<file path="src/rtl/mmeta_dispatch_if.sv">
// Handshake bundle between the control machine, the dispatcher and its two consumers.
// The slave modport is the dispatcher's view of the bundle. The master modport is the environment's view.
interface mmeta_dispatch_if #(
    parameter type meta_glb_t     = logic,
    parameter int  MaxOutstanding = 4
);
    localparam int CntW = $clog2(MaxOutstanding + 1);

    logic            meta_valid_i;
    logic            meta_ready_o;
    meta_glb_t       meta_i;
    logic            seq_valid_o;
    logic            seq_ready_i;
    meta_glb_t       seq_o;
    logic            shf_valid_o;
    logic            shf_ready_i;
    meta_glb_t       shf_o;
    logic            seq_done_i;
    logic            shf_done_i;
    logic [CntW-1:0] seq_cnt_o;
    logic [CntW-1:0] shf_cnt_o;
    logic            idle_o;
    logic            err_o;

    modport slave (
        input  meta_valid_i, meta_i, seq_ready_i, shf_ready_i, seq_done_i, shf_done_i,
        output meta_ready_o, seq_valid_o, seq_o, shf_valid_o, shf_o,
               seq_cnt_o, shf_cnt_o, idle_o, err_o
    );

    modport master (
        output meta_valid_i, meta_i, seq_ready_i, shf_ready_i, seq_done_i, shf_done_i,
        input  meta_ready_o, seq_valid_o, seq_o, shf_valid_o, shf_o,
               seq_cnt_o, shf_cnt_o, idle_o, err_o
    );
endinterface

</file>
<file path="src/rtl/mmeta_dispatch_ctrl.sv">
// Broadcasts each meta-info packet to the sequential and shuffle consumers and tracks in-flight work per consumer.
// Optional macro MMETA_DISPATCH_ERR_EN enables the sticky done-underflow flag on err_o.
module mmeta_dispatch_ctrl #(
    parameter type meta_glb_t     = logic,
    parameter int  MaxOutstanding = 4,
    localparam int CntW           = $clog2(MaxOutstanding + 1)
) (
    input  logic           clk_i,
    input  logic           rst_i,
    mmeta_dispatch_if.slave bus
);
    typedef enum logic {IDLE, DISPATCH} state_e;

    localparam logic [CntW-1:0] MaxCnt = CntW'(MaxOutstanding);

    state_e          state_q, state_d;
    meta_glb_t       hold_q, hold_d;
    logic            pend_seq_q, pend_seq_d;
    logic            pend_shf_q, pend_shf_d;
    logic [CntW-1:0] seq_cnt_q, seq_cnt_d;
    logic [CntW-1:0] shf_cnt_q, shf_cnt_d;
    logic            meta_ready;
    logic            meta_hs, seq_hs, shf_hs;

    // A done without a matching dispatch saturates at zero instead of wrapping.
    function automatic logic [CntW-1:0] cnt_next(input logic [CntW-1:0] cnt,
                                                 input logic inc, input logic dec);
        if (inc == dec) return cnt;
        if (inc)        return cnt + CntW'(1);
        return (cnt == '0) ? '0 : cnt - CntW'(1);
    endfunction

    assign meta_ready = (state_q == IDLE) && (seq_cnt_q < MaxCnt) && (shf_cnt_q < MaxCnt);
    assign meta_hs    = bus.meta_valid_i && meta_ready;
    assign seq_hs     = pend_seq_q && bus.seq_ready_i;
    assign shf_hs     = pend_shf_q && bus.shf_ready_i;

    always_comb begin
        state_d    = state_q;
        hold_d     = hold_q;
        pend_seq_d = pend_seq_q;
        pend_shf_d = pend_shf_q;
        case (state_q)
            IDLE: begin
                if (meta_hs) begin
                    hold_d     = bus.meta_i;
                    pend_seq_d = 1'b1;
                    pend_shf_d = 1'b1;
                    state_d    = DISPATCH;
                end
            end
            DISPATCH: begin
                if (seq_hs) pend_seq_d = 1'b0;
                if (shf_hs) pend_shf_d = 1'b0;
                if (!pend_seq_d && !pend_shf_d) state_d = IDLE;
            end
            default: state_d = IDLE;
        endcase
        seq_cnt_d = cnt_next(seq_cnt_q, seq_hs, bus.seq_done_i);
        shf_cnt_d = cnt_next(shf_cnt_q, shf_hs, bus.shf_done_i);
    end

    always_ff @(posedge clk_i) begin
        if (rst_i) begin
            state_q    <= IDLE;
            hold_q     <= '0;
            pend_seq_q <= 1'b0;
            pend_shf_q <= 1'b0;
            seq_cnt_q  <= '0;
            shf_cnt_q  <= '0;
        end else begin
            state_q    <= state_d;
            hold_q     <= hold_d;
            pend_seq_q <= pend_seq_d;
            pend_shf_q <= pend_shf_d;
            seq_cnt_q  <= seq_cnt_d;
            shf_cnt_q  <= shf_cnt_d;
        end
    end

`ifdef MMETA_DISPATCH_ERR_EN
    logic err_q, err_d;

    function automatic logic cnt_underflow(input logic [CntW-1:0] cnt,
                                           input logic inc, input logic dec);
        return dec && !inc && (cnt == '0);
    endfunction

    always_comb begin
        err_d = err_q
              | cnt_underflow(seq_cnt_q, seq_hs, bus.seq_done_i)
              | cnt_underflow(shf_cnt_q, shf_hs, bus.shf_done_i);
    end

    always_ff @(posedge clk_i) begin
        if (rst_i) err_q <= 1'b0;
        else       err_q <= err_d;
    end

    assign bus.err_o = err_q;
`else
    assign bus.err_o = 1'b0;
`endif

    assign bus.meta_ready_o = meta_ready;
    assign bus.seq_valid_o  = pend_seq_q;
    assign bus.shf_valid_o  = pend_shf_q;
    assign bus.seq_o        = hold_q;
    assign bus.shf_o        = hold_q;
    assign bus.seq_cnt_o    = seq_cnt_q;
    assign bus.shf_cnt_o    = shf_cnt_q;
    assign bus.idle_o       = (state_q == IDLE) && (seq_cnt_q == '0) && (shf_cnt_q == '0);
endmodule

</file>
<file path="src/flat_wrapper.sv">
// flat-port wrapper written by rule: the top's interface ports become plain ports
module mmeta_dispatch_ctrl_flat 
#(
    parameter type meta_glb_t     = logic,
    parameter int  MaxOutstanding = 4,
    localparam int CntW           = $clog2(MaxOutstanding + 1)
)
  (clk_i, rst_i, bus_meta_valid_i, bus_meta_i, bus_seq_ready_i, bus_shf_ready_i, bus_seq_done_i, bus_shf_done_i, bus_meta_ready_o, bus_seq_valid_o, bus_seq_o, bus_shf_valid_o, bus_shf_o, bus_seq_cnt_o, bus_shf_cnt_o, bus_idle_o, bus_err_o);
  mmeta_dispatch_if #(.meta_glb_t(meta_glb_t), .MaxOutstanding(MaxOutstanding)) bus_i ();
  input  logic clk_i;
  input  logic rst_i;
  input wire logic [$bits(bus_i.meta_valid_i)-1:0] bus_meta_valid_i;
  input wire logic [$bits(bus_i.meta_i)-1:0] bus_meta_i;
  input wire logic [$bits(bus_i.seq_ready_i)-1:0] bus_seq_ready_i;
  input wire logic [$bits(bus_i.shf_ready_i)-1:0] bus_shf_ready_i;
  input wire logic [$bits(bus_i.seq_done_i)-1:0] bus_seq_done_i;
  input wire logic [$bits(bus_i.shf_done_i)-1:0] bus_shf_done_i;
  output wire logic [$bits(bus_i.meta_ready_o)-1:0] bus_meta_ready_o;
  output wire logic [$bits(bus_i.seq_valid_o)-1:0] bus_seq_valid_o;
  output wire logic [$bits(bus_i.seq_o)-1:0] bus_seq_o;
  output wire logic [$bits(bus_i.shf_valid_o)-1:0] bus_shf_valid_o;
  output wire logic [$bits(bus_i.shf_o)-1:0] bus_shf_o;
  output wire logic [$bits(bus_i.seq_cnt_o)-1:0] bus_seq_cnt_o;
  output wire logic [$bits(bus_i.shf_cnt_o)-1:0] bus_shf_cnt_o;
  output wire logic [$bits(bus_i.idle_o)-1:0] bus_idle_o;
  output wire logic [$bits(bus_i.err_o)-1:0] bus_err_o;
  assign bus_i.meta_valid_i = bus_meta_valid_i;
  assign bus_i.meta_i = bus_meta_i;
  assign bus_i.seq_ready_i = bus_seq_ready_i;
  assign bus_i.shf_ready_i = bus_shf_ready_i;
  assign bus_i.seq_done_i = bus_seq_done_i;
  assign bus_i.shf_done_i = bus_shf_done_i;
  assign bus_meta_ready_o = bus_i.meta_ready_o;
  assign bus_seq_valid_o = bus_i.seq_valid_o;
  assign bus_seq_o = bus_i.seq_o;
  assign bus_shf_valid_o = bus_i.shf_valid_o;
  assign bus_shf_o = bus_i.shf_o;
  assign bus_seq_cnt_o = bus_i.seq_cnt_o;
  assign bus_shf_cnt_o = bus_i.shf_cnt_o;
  assign bus_idle_o = bus_i.idle_o;
  assign bus_err_o = bus_i.err_o;
  mmeta_dispatch_ctrl #(.meta_glb_t(meta_glb_t), .MaxOutstanding(MaxOutstanding)) u_core (.clk_i(clk_i), .rst_i(rst_i), .bus(bus_i));
endmodule
</file>
<file path="config.mk">
export PLATFORM = asap7
export DESIGN_NAME = mmeta_dispatch_ctrl_flat
export DESIGN_NICKNAME = d
export VERILOG_FILES = /design/src/rtl/mmeta_dispatch_if.sv /design/src/rtl/mmeta_dispatch_ctrl.sv /design/src/flat_wrapper.sv
export SDC_FILE = /design/constraint.sdc
export NUM_CORES = 1
export LEC_CHECK = 0
export BUFFER_PORTS_ARGS = -buffer_cell BUFx2_ASAP7_75t_R
export CAP_MARGIN = 10
export CORE_UTILIZATION = 40
export CORNER = BC
export CTS_BUF_LIST = BUFx8_ASAP7_75t_R
export CTS_CLUSTER_SIZE = 25
export DETAILED_ROUTE_END_ITERATION = 16
export PLACE_DENSITY = 0.66
export SYNTH_ARGS = -nofsm -noshare
export SYNTH_HDL_FRONTEND = slang
export SYNTH_SLANG_ARGS = --single-unit
</file>
<file path="constraint.sdc">
# times in ps, capacitances in fF
create_clock -name clk_i -period 340 [get_ports clk_i]
set_input_delay 34 -clock clk_i [delete_from_list [all_inputs] [get_ports clk_i]]
set_output_delay 34 -clock clk_i [all_outputs]
set_load 5 [all_outputs]
</file>
==> results_dict.tcl, run 1 <==
set metrics [dict create \
    outcome "finished, final reports clean" \
    cp-end-kind "output port" \
    port_buffers 19 \
    core_area_um2 21.3 \
    synth.most_common_cell "INVx1" \
    finalSetupViolations 0 \
    layout.nets 101 \
    worstHoldStart "rst_i" \
    start_kind "flip-flop" \
    antennaDiodeCount 0 \
    io_pins 21 \
    numCtsBuffers 3 \
    cap_viol_max_count 0 \
    arrival_ps 175 \
    grt_setup_unrepaired "no" \
    fin_total_pwr_uw 146 \
    ir_drop_uv 2980 \
    synth.area.top_cells "DFFHQNx1 (33%), AO21x1 (8.0%), INVx1 (5.5%)" \
    max_slew_margin 0.851 \
    antenna_left 0 \
    nFillCells 130 \
    drc 0 \
    comb_power_share 0.179 \
    register_area_um2 2.92 \
    ys_seq_area_frac 0.333 \
    avgSynthCellArea_um2 0.118 \
    critical_path_class "flip-flop to output port" \
    synthTopCellsByCount "INVx1 (11), DFFHQNx1 (10), AO21x1 (8)" \
    leakage_nw 6.51 \
    required_ps 306 \
    finalMaxSlewViolations 0 \
    first_iter_violations 12 \
    synth_top_cell_area_share 0.333 \
    path_clk_slew_ps 9 \
    die_h_um 6.68 \
    synth.distinct_cells 25 \
    cts_tree "built" \
    rows 17 \
    yosys_register_bits 10 \
    htreeDepth 1 \
    power_switching_uw 35.5 \
    place.gp.congestion 0.472 \
    groute.usage.overall 0.0521 \
    drive_gt1_frac 0.413 \
    finalSetupTns_ps 0 \
    synthCells 74 \
    hpwlAfterDp_um 138 \
    wl_per_cell_um 1.38 \
    syn_to_final_growth_pct 30.6 \
    p_int_uw 111 \
    die_w_um 6.68 \
    syn-cell-area_um2 8.76 \
    postCtsSetupBuffers 0 \
    period_needed_ps 209 \
    async_flop_share 0 \
    r2r-start "u_core.bus.seq_cnt_o[0]$_SDFFE_PP0N_" \
    hp-class "input pin to flip-flop" \
    fmax_mhz 4790 \
    clock-skew-final_ps 0.763 \
    cts.repair.resized 0 \
    routed_wl_um 174 \
    worstMarginPinSlew_ps 47.7 \
    p_sw_frac 0.242 \
    yosysTopAreaCell "DFFHQNx1" \
    cts.path.max_buffers 2 \
    pwr-share-clk 0.483 \
    clk_latency_ps 32 \
    viasPerCell 5.87 \
    cts_hold_buf 0 \
    hold_ws_ps 17.7 \
    clock_sinks 10 \
    dr.pass1.iters 2 \
    startpoint "u_core.bus.shf_cnt_o[2]$_SDFFE_PP0N_" \
    pwr_density_cell_mw_per_mm2 12800 \
    ys_warn_count 1 \
    grt_overflow_total 0 \
    grt_pass1_wl_um 287 \
    grt_pass1_vias 718 \
    num_vias 740 \
    root_buffer "BUFx8" \
    start_util 0.411 \
    multi_input_area_um2 4.75 \
    synth_ff_type "DFFHQNx1" \
    place_ws_ps 166 \
    dieArea_um2 44.6 \
    path_max_fanout 7 \
    final.period_utilization 0.614 \
    setup_ws_ps 131 \
    report.final.hold_viol_count 0 \
    grt_max_degree 8 \
    seqPwrFrac 0.338 \
    synth_nets 82 \
]
## per-stage QoR
stage | instances | util | cell area [um2]
3_5_place_dp | 122 | 0.504 | 10.7
6_report | 126 | 0.537 | 11.4
4_1_cts | 126 | 0.537 | 11.4
5_1_grt | 126 | 0.537 | 11.4
2_1_floorplan | 74 | - | 8.76
3_3_place_gp | 122 | 0.504 | 10.7
## routing by layer
layer	wire, um	vias up	share of wire	GRT usage
M7	0	-	0	0
M6	0	0	0	0
M5	11	0	0.063	0.0308
M4	14	18	0.080	0.0243
M3	83	45	0.48	0.0996
M2	65	387	0.37	0.101
M1	-	290	-	-
## sequential cells by signal, summed over array words and instances, names as in the netlist
| signal | flops |
|---|---|
| u_core.bus.seq_cnt_o | 3 |
| u_core.bus.seq_o | 1 |
| u_core.bus.seq_valid_o | 1 |
| u_core.bus.shf_cnt_o | 3 |
| u_core.bus.shf_valid_o | 1 |
| u_core.state_q | 1 |
## power groups by stage
stage	clock (mW)	sequential, mW	combinational (mW)
6_report	0.0707	0.0495	0.0262
5_1_grt	0.0726	0.0497	0.0272
4_1_cts	0.0711	0.0495	0.0263
3_5_place_dp	0	0.0506	0.0262
3_3_place_gp	0	0.0505	0.0261
2_1_floorplan	0	0.0502	0.0203
## path summary, 6_finish.rpt
check	slack [ps]	to	cells after the start
max	131	bus_idle_o	3
min reg2reg	54	u_core.state_q$_SDFF_PP0_	2
max reg2reg	196	u_core.bus.seq_cnt_o[1]$_SDFFE_PP0N_	3
min	18	u_core.bus.seq_valid_o$_SDFFE_PP0P_	2
## layout make-up
| class | count | area share |
|---|---|---|
| timing repair buffer | 19 | 0.121 |
| clock buffer | 4 | 0.0611 |
| tap | 34 | 0.0866 |
| inverter | 14 | 0.0573 |
| sequential | 10 | 0.255 |
| tie | 1 | 0.00382 |
| multi-input combinational | 44 | 0.415 |
## layout by cell type, fill, tap and decap left out, drive strengths merged, types with 3 or more instances in the layout
cell	instances
OA21	3
NOR2	3
OR3	3
AND4	3
OA211	4
NAND2	4
DFFHQN	10
INV	14
BUF	23
AO21	8
## critical path: stages, from the launching register on
cell and delay, ps:
DFFHQNx1 55, AND3x1 34, AND5x1 32, BUFx2 21
## logic make-up after synthesis
group                  share of synthesized area
AO/OA/AOI/OAI                              0.324
XOR/XNOR                                  0.0183
buffers and inverters                      0.120
flip-flops                                 0.333
other                                    0.00499
AND/OR/NAND/NOR                            0.200
Power figures use the tool's default switching activity.
==> run 2, diff against run 1 <==
- PLACE_DENSITY: 0.66 -> 0.68
- clock period: 340 -> 172 ps (I/O delays scaled with it)
==> run 2 against run 1 <==
Against the previous run:
- non-clock buffer count rose by 3
- sequential power rose by 98%
- first-iteration DRC count fell by 75%
- largest cell class unchanged
- wire length fell by 1.1%
- die area did not move
- core utilization rose by 0.96 points
- combinational power rose by 100%
- critical path type unchanged
- clock power rose by 57%
- clock skew fell by 0.11 ps
- register-to-register slack got worse by 170 ps
- critical path depth did not move
==> results_dict.tcl, run 2 (synthesis gave the netlist of run 1 again) <==
set metrics [dict create \
    cp_num_cells 3 \
    pwr_density_cell_mw_per_mm2 22500 \
    outcome "finished, final reports clean" \
    numCtsBuffers 3 \
    use_m2 0.0967 \
    grt_setup_unrepaired "no" \
    hp-class "input pin to flip-flop" \
    hold_ws_ps 1.58 \
    leakage_nw 6.91 \
    cp_slowest_cell "DFFHQNx1" \
    finalSetupTns_ps 0 \
    antenna_left 0 \
    seqPwrFrac 0.372 \
    hpwlAfterDp_um 138 \
    dieArea_um2 44.6 \
    drc 0 \
    worstRegToRegCells 3 \
    critPathBufInv 1 \
    crit_family "simple AND/OR/NAND/NOR gates" \
    placed_cell_area_um2 10.9 \
    report.final.hold_viol_count 0 \
    r2r-start "u_core.bus.seq_cnt_o[0]$_SDFFE_PP0N_" \
    path_clk_slew_ps 8 \
    use_m3 0.0996 \
    ir_drop_uv 6940 \
    fin_total_pwr_uw 263 \
    path_max_fanout 4 \
    port_buffers 19 \
    max_stage_delay_ps 40 \
    num_vias 724 \
    root_buffer "BUFx8" \
    die_w_um 6.68 \
    antennaDiodeCount 0 \
    fin_area_um2 11.6 \
    clock_sinks 10 \
    final.period_utilization 0.966 \
    worstMarginPinSlew_ps 40.2 \
    grt_max_degree 8 \
    finalMaxSlewViolations 0 \
    clock-skew-final_ps 0.652 \
    required_ps 155 \
    place_ws_ps 30.5 \
    period_needed_ps 166 \
    finalSetupViolations 0 \
    die_h_um 6.68 \
    clk_latency_ps 32 \
    multi_input_area_um2 4.87 \
    routed_wl_um 172 \
    instances_no_fill 128 \
    rows 17 \
    viasPerCell 5.66 \
    wl_per_cell_um 1.34 \
    layout.nets 104 \
    setup_ws_ps 5.86 \
    comb_power_share 0.204 \
    cts.path.max_buffers 2 \
    max_slew_margin 0.874 \
    place_inst 124 \
    cap_viol_max_count 0 \
    grt_overflow_total 0 \
    arrival_ps 149 \
    nFillCells 122 \
    grt_pass1_wl_um 287 \
    dr.pass1.iters 4 \
    start_util 0.411 \
    critical_path_class "flip-flop to output port" \
    syn_to_final_growth_pct 32.9 \
    first_iter_violations 3 \
    core_area_um2 21.3 \
    groute.usage.overall 0.0525 \
    grt_pass1_vias 729 \
    htreeDepth 1 \
    cts_tree "built" \
    io_pins 21 \
    p_int_uw 195 \
    register_area_um2 2.92 \
    final_common_cell "BUFx2" \
    place.gp.congestion 0.465 \
    crit_path_cell_trace "AND3x4 -> AND5x1 -> BUFx2" \
    drive_gt1_frac 0.436 \
    cp-end-kind "output port" \
    power_switching_uw 67.5 \
    r2r_setup_slack_ps 30 \
    rr_endpoint "u_core.bus.seq_cnt_o[1]$_SDFFE_PP0N_" \
    gr-usage-m4 0.0272 \
    start_kind "flip-flop" \
    endpoint "bus_idle_o" \
    final_util 0.547 \
    p_sw_frac 0.257 \
    pwr-share-clk 0.424 \
    top_usage_layer "M3" \
    fmax_mhz 6020 \
    final_cell_mix "BUFx2 (19), INVx1 (11), DFFHQNx1 (10)" \
    startpoint "u_core.bus.shf_cnt_o[2]$_SDFFE_PP0N_" \
]
run 2: worst min path at each step:
stage,startpoint,end,slack [ps],cells past startpoint
final,rst_i,u_core.bus.seq_valid_o$_SDFFE_PP0P_,2,2
after CTS,rst_i,u_core.bus.shf_valid_o$_SDFFE_PP0P_,2,2
after floorplan,bus_meta_valid_i,u_core.bus.seq_valid_o$_SDFFE_PP0P_,24,2
after global placement,rst_i,u_core.bus.seq_valid_o$_SDFFE_PP0P_,36,2
after detailed placement,rst_i,u_core.bus.shf_valid_o$_SDFFE_PP0P_,36,2
after global routing,rst_i,u_core.bus.seq_valid_o$_SDFFE_PP0P_,2,2
run 2: worst reg2reg max path, stage delays in order, from the launching register on:
cell and delay, ps:
DFFHQNx1 49, OR4x2 42, OA211x2 30, AOI211x1 10
run 2: layer usage:
layer	up-vias	wire, um
M1	295	-
M6	0	0
M2	373	59
M7	-	0
M3	39	83
M4	17	14
M5	0	15
run 2: cell type report:
class | instances | area share
timing repair buffer | 22 | 0.141
tap | 34 | 0.0851
sequential | 10 | 0.250
tie | 1 | 0.00375
inverter | 14 | 0.0563
multi-input combinational | 44 | 0.418
clock buffer | 3 | 0.0451
run 2: power groups by stage:
stage	registers [mW]	logic (mW)	clock network [mW]
3_5_place_dp	0.0999	0.0517	0
4_1_cts	0.0979	0.0521	0.112
6_report	0.0978	0.0535	0.111
2_1_floorplan	0.0992	0.0401	0
5_1_grt	0.0981	0.0557	0.117
3_3_place_gp	0.0998	0.0517	0
run 2: repair_timing:
item,in CTS,in global routing
setup buffers,0,1
gates resized for setup,1,1
setup endpoints to repair,1,1
pin swaps,0,0
hold buffers,0,0
==> run 3, diff against run 2 <==
- CORE_ASPECT_RATIO: unset -> 0.9
==> run 3 against run 2 <==
Against the previous run:
- via count rose by 0.28%
- register-to-register slack barely moved
- largest cell class unchanged
- flip-flop and latch count did not move
- wire length rose by 5.2%
- die area barely moved
- setup slack got worse by 0.83 ps
- non-clock buffer count did not move
- critical path depth did not move
- largest power group unchanged
- clock-buffer cell count rose by 1
==> results_dict.tcl, run 3 (synthesis gave the netlist of run 1 again) <==
set metrics [dict create \
    io_pins 21 \
    syn_to_final_growth_pct 34.3 \
    wl_m4_um 14 \
    clock_sinks 10 \
    start_kind "flip-flop" \
    hp-class "input pin to flip-flop" \
    hpwlAfterDp_um 141 \
    grt_pass1_vias 678 \
    final_cell_mix "BUFx2 (19), INVx1 (11), DFFHQNx1 (10)" \
    pwr-share-clk 0.481 \
    required_ps 155 \
    grt_setup_unrepaired "no" \
    grt_pass1_wl_um 289 \
    die_w_um 6.93 \
    ir_drop_uv 9210 \
    worstMarginPinSlew_ps 41.3 \
    instances_no_fill 127 \
    finalSetupViolations 0 \
    groute.usage.overall 0.0520 \
    outcome "finished, final reports clean" \
    start_util 0.417 \
    worstHoldEndpoint "u_core.bus.shf_valid_o$_SDFFE_PP0P_" \
    fmax_mhz 5990 \
    min_path_cells 2 \
    period_needed_ps 167 \
    dieArea_um2 44.6 \
    seqPwrFrac 0.335 \
    place.gp.congestion 0.483 \
    numCtsBuffers 3 \
    cap_viol_max_count 0 \
    report.final.hold_viol_count 0 \
    cts_tree "built" \
    routed_wl_um 181 \
    root_buffer "BUFx8" \
    multi_input_area_um2 4.87 \
    worstRegToRegCells 3 \
    final_common_cell "BUFx2" \
    dr.pass1.iters 2 \
    r2r_setup_slack_ps 30 \
    final.period_utilization 0.971 \
    viasPerCell 5.72 \
    first_iter_violations 18 \
    num_vias 726 \
    core_area_um2 21.0 \
    die_h_um 6.44 \
    finalMaxSlewViolations 0 \
    max_slew_margin 0.871 \
    nFillCells 118 \
    r2r-start "u_core.bus.seq_cnt_o[0]$_SDFFE_PP0N_" \
    path_clk_slew_ps 9 \
    fin_area_um2 11.8 \
    cp-end-kind "output port" \
    grt_max_degree 8 \
    worstHoldStart "rst_i" \
    clk_latency_ps 32 \
    path_max_fanout 4 \
    port_buffers 19 \
    rr_endpoint "u_core.bus.seq_cnt_o[1]$_SDFFE_PP0N_" \
    antenna_left 0 \
    finalSetupTns_ps 0 \
    place_ws_ps 30.1 \
    pwr_density_cell_mw_per_mm2 24800 \
    place_inst 122 \
    setup_ws_ps 5.04 \
    grt_overflow_total 0 \
    register_area_um2 2.92 \
    critical_path_class "flip-flop to output port" \
    dr_wl_m3_um 82 \
    drive_gt1_frac 0.442 \
    power_switching_uw 70.9 \
    rows 16 \
    clock-skew-final_ps 1.06 \
    cts.path.max_buffers 2 \
    p_sw_frac 0.243 \
    htreeDepth 1 \
    fin_total_pwr_uw 292 \
    antennaDiodeCount 0 \
    wl_m2_um 76 \
    maxUsedRoutingLayer "M5" \
    placed_cell_area_um2 10.9 \
    arrival_ps 150 \
    comb_power_share 0.184 \
    wl_per_cell_um 1.43 \
    layout.nets 104 \
    p_int_uw 221 \
    drc 0 \
    leakage_nw 7.06 \
]
run 3: cell count changes in the layout (fill, tap and decap cells not counted), sizes merged:
cell and change:
BUF +1
run 3: metal layers:
layer,vias up,global-route usage
M6,0,0
M3,38,0.0996
M5,0,0.0280
M2,381,0.106
M1,296,-
M4,11,0.0220
M7,-,0
run 3: power by group through the flow:
stage | combinational (mW) | sequential [mW] | clock (mW)
finish | 0.0536 | 0.0978 | 0.140
global route | 0.0555 | 0.0980 | 0.145
CTS | 0.0521 | 0.0980 | 0.140
detailed placement | 0.0517 | 0.100 | 0
global placement | 0.0515 | 0.0999 | 0
floorplan | 0.0401 | 0.0992 | 0
run 3: cell type report:
type                            instances  share of cell area
Multi-Input combinational cell         44               0.414
Clock buffer                            4              0.0595
Inverter                               14              0.0558
Tap cell                               32              0.0793
Sequential cell                        10               0.248
Tie cell                                1             0.00372
Timing Repair Buffer                   22               0.140
run 3: repair_timing:
item,CTS,global route
hold buffers,0,0
endpoints found under the hold margin,0,0
endpoints found under the setup margin,1,1
resized for setup,1,1
setup buffers,0,1
run 3: worst max path at each step:
stage,start,endpoint,slack (ps),depth (start not counted)
6_report,u_core.bus.seq_cnt_o[2]$_SDFFE_PP0N_,bus_idle_o,5,3
5_1_grt,u_core.bus.seq_cnt_o[2]$_SDFFE_PP0N_,bus_idle_o,3,3
4_1_cts,u_core.state_q$_SDFF_PP0_,bus_idle_o,1,3
3_5_place_dp,u_core.bus.seq_cnt_o[0]$_SDFFE_PP0N_,u_core.bus.seq_cnt_o[1]$_SDFFE_PP0N_,30,3
3_3_place_gp,u_core.bus.seq_cnt_o[0]$_SDFFE_PP0N_,u_core.bus.seq_cnt_o[1]$_SDFFE_PP0N_,32,3
2_1_floorplan,u_core.bus.shf_cnt_o[2]$_SDFFE_PP0N_,bus_idle_o,23,4
run 3: critical path, stage by stage, from the launching register on:
cell	delay [ps]
DFFHQNx1	41
AND3x4	25
AND5x1	30
BUFx2	20
run 3: per-stage QoR:
| step | hold slack, ps | utilization |
|---|---|---|
| finish | 1.58 | 0.560 |
| global route | 2.27 | 0.560 |
| CTS | 1.55 | 0.551 |
| detailed placement | 35.7 | 0.517 |
| global placement | 35.6 | 0.517 |
| floorplan | 24.0 | - |
